## config.mk

```make
export PLATFORM = asap7
export DESIGN_NAME = pulse_train_gen
export DESIGN_NICKNAME = d
export VERILOG_FILES = /design/src/rtl/pulse_train_gen_pkg.sv /design/src/rtl/pulse_train_gen.sv
export SDC_FILE = /design/constraint.sdc
export NUM_CORES = 1
export LEC_CHECK = 0
export BUFFER_PORTS_ARGS = -buffer_cell BUFx2_ASAP7_75t_R
export CAP_MARGIN = 20
export CORE_ASPECT_RATIO = 0.7
export CORE_MARGIN = 1
export CORE_UTILIZATION = 24
export CORNER = BC
export CTS_CLUSTER_SIZE = 14
export DETAILED_ROUTE_END_ITERATION = 10
export SLEW_MARGIN = 40
export SYNTH_ARGS = -nofsm -noshare
export SYNTH_HDL_FRONTEND = slang
export SYNTH_SLANG_ARGS = --single-unit
```

## constraint.sdc

```tcl
# times in ps, capacitances in fF
create_clock -name clk -period 360 [get_ports clk]
set_input_delay 72 -clock clk [delete_from_list [all_inputs] [get_ports clk]]
set_output_delay 72 -clock clk [all_outputs]
set_load 1 [all_outputs]
```

## src/rtl/pulse_train_gen_pkg.sv

```systemverilog
// Shared types and default widths for the pulse train generator.
package pulse_train_gen_pkg;

  localparam int CNT_W_DEF = 8;
  localparam int GAP_W_DEF = 4;

  typedef enum logic [1:0] {
    IDLE  = 2'd0,
    PULSE = 2'd1,
    GAP   = 2'd2,
    DONE  = 2'd3
  } state_t;

endpackage

```

## src/rtl/pulse_train_gen.sv

```systemverilog
// Emits N single-cycle pulses separated by G idle cycles, then strobes done.
module pulse_train_gen
  import pulse_train_gen_pkg::*;
#(
  parameter int CNT_W = CNT_W_DEF,
  parameter int GAP_W = GAP_W_DEF
) (
  input  logic             clk,
  input  logic             rst,
  input  logic             cmd_valid,
  output logic             cmd_ready,
  input  logic [CNT_W-1:0] cmd_count,
  input  logic [GAP_W-1:0] cmd_gap,
  input  logic             abort,
  output logic             pulse,
  output logic             busy,
  output logic [CNT_W-1:0] remaining,
  output logic             done
);

  state_t           state_q, state_d;
  logic [CNT_W-1:0] rem_q, rem_d;
  logic [GAP_W-1:0] gap_q, gap_d;
  logic [GAP_W-1:0] glen_q, glen_d;
  logic             pulse_q, busy_q, done_q;

  assign cmd_ready = (state_q == IDLE) && !abort;
  assign pulse     = pulse_q;
  assign busy      = busy_q;
  assign done      = done_q;
  assign remaining = rem_q;

  always_comb begin
    state_d = state_q;
    rem_d   = rem_q;
    gap_d   = gap_q;
    glen_d  = glen_q;
    case (state_q)
      IDLE: begin
        if (cmd_valid && cmd_ready) begin
          glen_d = cmd_gap;
          if (cmd_count == '0) begin
            state_d = DONE;
            rem_d   = '0;
          end else begin
            state_d = PULSE;
            rem_d   = cmd_count - CNT_W'(1);
          end
        end
      end
      PULSE: begin
        // rem_q already excludes the pulse on the line this cycle
        if (abort) begin
          state_d = IDLE;
          rem_d   = '0;
        end else if (rem_q == '0) begin
          state_d = DONE;
        end else if (glen_q == '0) begin
          rem_d = rem_q - CNT_W'(1);
        end else begin
          state_d = GAP;
          gap_d   = glen_q;
        end
      end
      GAP: begin
        if (abort) begin
          state_d = IDLE;
          rem_d   = '0;
        end else if (gap_q == GAP_W'(1)) begin
          state_d = PULSE;
          rem_d   = rem_q - CNT_W'(1);
        end else begin
          gap_d = gap_q - GAP_W'(1);
        end
      end
      DONE: begin
        state_d = IDLE;
        rem_d   = '0;
      end
      default: begin
        state_d = IDLE;
        rem_d   = '0;
      end
    endcase
  end

  always_ff @(posedge clk) begin
    if (rst) begin
      state_q <= IDLE;
      rem_q   <= '0;
      gap_q   <= '0;
      glen_q  <= '0;
      pulse_q <= 1'b0;
      busy_q  <= 1'b0;
      done_q  <= 1'b0;
    end else begin
      state_q <= state_d;
      rem_q   <= rem_d;
      gap_q   <= gap_d;
      glen_q  <= glen_d;
      pulse_q <= (state_d == PULSE);
      busy_q  <= (state_d != IDLE);
      done_q  <= (state_d == DONE);
    end
  end

endmodule

```

Word-level counts from Yosys, hierarchy flattened
Cells that the tools add are included.
{"block": "op_classes", "order_cmp": 0, "n_mul": 0, "n_addsub": 3, "shifts": 0, "reduce_logical": 12, "div_mod_pow": 0, "n_eq_ne": 15, "n_mux": 22, "n_bitwise": 0}
{"cell": "8-bit 2-to-1 mux", "n": 7}
{"cell": "8-bit one-hot mux with 4 select lines", "n": 1}
{"cell": "4-bit 2-to-1 mux", "n": 5}
{"cell": "8-bit logical NOT", "n": 2}
{"cell": "8-bit by 1-bit subtractor with 8-bit output (second input constant)", "n": 2}
{"cell": "2-bit 2-to-1 mux", "n": 7}
{"cell": "2-bit inequality test (second input constant)", "n": 5}
{"cell": "3-bit inequality test (second input constant)", "n": 3}
{"cell": "2-bit one-hot mux with 4 select lines", "n": 1}
{"cell": "4-bit one-hot mux with 2 select lines", "n": 1}
{"cell": "2-bit equality test (second input constant)", "n": 3}
{"cell": "6-bit AND reduction", "n": 1}
{"cell": "2-bit by 1-bit equality test with 1-bit output (second input constant)", "n": 2}
{"cell": "4-bit by 1-bit equality test with 1-bit output (second input constant)", "n": 1}
{"cell": "4-bit logical NOT", "n": 1}
{"cell": "4-bit AND reduction", "n": 1}
{"cell": "2-bit nonzero test", "n": 2}
{"cell": "4-bit by 1-bit subtractor with 4-bit output (second input constant)", "n": 1}
{"cell": "1-bit logical AND", "n": 2}
{"cell": "2-bit logical NOT", "n": 1}
{"cell": "2-bit by 1-bit inequality test with 1-bit output (second input constant)", "n": 1}
{"cell": "2-bit AND reduction", "n": 1}
{"cell": "1-bit logical NOT", "n": 1}
{"block": "totals", "input_bits": 16, "memories": 0, "latchBits": 0, "wordCells": 59, "ram_bits": 0, "mem_bits_ro": 0, "ff_bits": 21, "out_inout_bits": 12}

Depth between registers and ports, before layout
{"block": "logic_depth", "depth_word": 6, "mapped_depth": 7, "depth_no_buf": 6}

Worst setup path before layout
Ideal clock, no wire load.
{"block": "synth_timing", "path_kind": "register to register", "startpoint": "reg rem_q[2] (netlist: remaining[2])", "endpoint": "reg gap_q[0]", "required_ps": 349.9, "t_arrival_ps": 192.1, "period_less_slack_ps": 202.2, "setup_time_ps": 10.1, "path_stages_with_launch": 6, "path_buffers": 0, "setup_slack_ps": 157.8, "cell_sequence": "DFFHQNx1 AND4x2 AO21x2 AOI211x1 AO21x1 OA211x2"}
{"block": "synth_via", "elab_chain_cells": 3}
{"element": "start: declaration", "line": "pulse_train_gen.sv:22", "text": "logic [CNT_W-1:0] rem_q, rem_d;"}
{"element": "start signal: assignment", "line": "pulse_train_gen.sv:98", "text": "rem_q <= rem_d;"}
{"element": "8-bit logical NOT", "line": "pulse_train_gen.sv:56", "text": "end else if (rem_q == '0) begin"}
{"element": "2-bit inequality test (no source line)"}
{"element": "6-bit AND reduction (no source line)"}
{"element": "end signal: assignment", "line": "pulse_train_gen.sv:99", "text": "gap_q <= gap_d;"}
{"element": "end: declaration", "line": "pulse_train_gen.sv:23", "text": "logic [GAP_W-1:0] gap_q, gap_d;"}
No other way between the ends.
A chain may end at the register's enable or synchronous reset.

Worst setup path after layout
{"block": "layout_timing", "startpoint": "reg state_q[0]", "endpoint": "out cmd_ready"}
{"block": "layout_via", "elab_chain_cells": 2}
{"element": "start: declaration", "line": "pulse_train_gen.sv:21", "text": "state_t state_q, state_d;"}
{"element": "start signal: assignment", "line": "pulse_train_gen.sv:97", "text": "state_q <= state_d;"}
{"element": "2-bit logical NOT", "line": "pulse_train_gen.sv:27", "text": "assign cmd_ready = (state_q == IDLE) && !abort;"}
{"element": "1-bit logical AND", "line": "pulse_train_gen.sv:27"}
{"element": "end: declaration", "line": "pulse_train_gen.sv:11", "text": "output logic cmd_ready,"}
No other way between the ends.

==> results.ini <==
[critical_path]
regToRegStartpoint=state_q[1]
worstPathArrival_ps=164
setup.worst_path.class=flop to output port
crit_start=state_q[0]
crit_end=cmd_ready
cp-start-kind=flop
r2r-end=remaining[0]
critPathRequiredTime_ps=288
reg2regPathDepth=5
critPathCaptureType=output port
worst-path-max-fanout=10
r2r_setup_slack_ps=139

[layout]
fin_cells=248
drive_above_1_share_pct=38.0
fin_area_sq_um=24.1
layout_common_cells=27 x BUFx2, 21 x INVx1, 21 x DFFHQNx1
area_growth_pct=18.4
mostFrequentLayoutCell=BUFx2
antenna_cells=0
nNetsFinal=209
utilization_pct=29.0

[clock_tree]
clkSinkCount=21
post-cts-setup-buffer-count=0
path_clk_slew_ps=18
cts_buffer_depth=2
cts_hold_buffers=0
cts_tree=done
cts_root_buf=BUFx4
htree_levels=1
cts_resized=0
insertion_delay_ps=39
numCtsBuffers=3

[detailed_routing]
viasPerCell=6.20
drt_pre_antenna_iters=3
drc=0
routedWlPerCell_um=1.64
drtIter0Drc=40
dr_wl_m4_um=33
wirelength_um=406
ant_nets=0
wl_m3_um=152
dr_total_vias=1537
m2Wirelength_um=207

[synthesis]
synth_compound_area_share_pct=29.2
syn_avg_cell_area_sq_um=0.123
ys_warn_count=1
synthAdderAreaFrac_pct=0
synth-simple-area-share_pct=27.6
syn_inst=166
ys_seq_elements=21
syn-num-nets=182
syn_area_sq_um=20.3
synth_comb_area_leader=compound AO/OA/AOI/OAI gates
ys_seq_area_share_pct=30.1
async_flop_share_pct=0
synth_xor_area_share_pct=6.31
synth_ff_type=DFFHQNx1
synth.distinct_cells=32

[power_and_ir_drop]
p_leak_uw=0.0144
peakVddDrop_mv=2.25
powerDensity_nw_per_um2=10500

[placement]
dp.cells=244
gp_congestion=0.543
port_buffers=27
hpwl_um=331
postPlaceCellArea_sq_um=23.5

[sta]
slew-limit-headroom_pct=74.3
period_minus_slack_ps=236
final.setup_skew_ps=1.72
rsz0062_at_grt=no
hold_violations=0
fin_crit_sh_pct=65.5
fmax_ghz=4.24
setup_viol=0
setup_tns_ps=0
drv_slew=0
worst_pin_slew_ps=82.1

[global_routing]
grt_use_total_pct=3.98
grt-ovfl-total=0
grt_max_degree=13
grt_pass1_wl_um=661
grt_pass1_vias=1420

[die]
core_area_sq_um=82.9
dieArea_sq_um=126
initial_core_util_pct=24.5
rows=28
chipWidth_um=13.0
dieHeight_um=9.70
pin_count=28

[hold_path]
hold_path.class=flop to flop
holdCritStartpoint=gap_q[2]

[job]
max_cap_violations=0

[status]
status=completed

==> worst min path at each step <==
stage                endpoint  cells past startpoint
CTS                  gap_q[2]                      2
finish               gap_q[2]                      2
global route        glen_q[0]                      2
global placement     gap_q[2]                      2
detailed placement   gap_q[2]                      2
floorplan            gap_q[2]                      2
==> sequential cells by signal (all words and copies together) (netlist names) <==
register and flops:
state_q 2, pulse 1, remaining 8, gap_q 4, busy 1, done 1, glen_q 4
==> cell usage after synthesis, types with 5 or more instances <==
cell type	instances	area [sq um]
AND2x2	8	0.700
AND3x1	11	0.962
AO21x1	11	0.962
AOI21x1	5	0.583
DFFHQNx1	21	6.12
INVx1	21	0.919
NAND2x1	14	1.22
OA211x2	10	1.17
OR2x2	6	0.525
OR3x1	7	0.612
XNOR2x2	8	1.28
==> layout make-up <==
type / instances / area (sq um)
clock buffers: 4 / 0.539
repair buffers: 27 / 1.97
inverters: 22 / 0.977
flip-flops and latches: 21 / 6.12
well taps: 56 / 1.63
fillers: 392 / 58.8
multi-input cells: 118 / 12.8
==> power breakdown <==
| group | leakage (uW) | total, uW | switching (uW) | internal [uW] |
|---|---|---|---|---|
| Combinational | 0.0105 | 78.5 | 36.2 | 42.3 |
| Sequential | 0.00342 | 105 | 8.70 | 96.7 |
| Clock | 0.000457 | 67.7 | 29.0 | 38.7 |
| Total | 0.0144 | 252 | 73.8 | 178 |
==> metrics by stage <==
stage	hold WS (ps)	worst slack (ps)	total power, uW
after global routing	50.5	120	258
after floorplan	46.0	158	171
final	49.0	124	252
after global placement	48.4	131	187
after CTS	49.0	124	252
after detailed placement	48.1	129	187
==> cells by family (layout without fill, tap and decap cells) <==
group	after synthesis	in the layout
flip-flops	21	21
AND/OR/NAND/NOR	61	61
buffers and inverters	27	53
AO/OA/AOI/OAI	49	49
XOR/XNOR	8	8
==> worst max-delay path, cell delays in order, from the launching register on <==
cell	delay (ps)
DFFHQNx1	62
AND2x2	30
AND2x2	17
BUFx2	13
==> per-layer routing <==
metal,vias to the layer above,global-route usage [%],part of all wire (%)
M4,14,1.86,8.1
M7,-,0,0
M3,63,5.91,37
M5,0,1.10,3.0
M1,643,-,-
M2,817,10.9,51
M6,0,0,0
No activity file was read; power rests on OpenSTA's default activity.
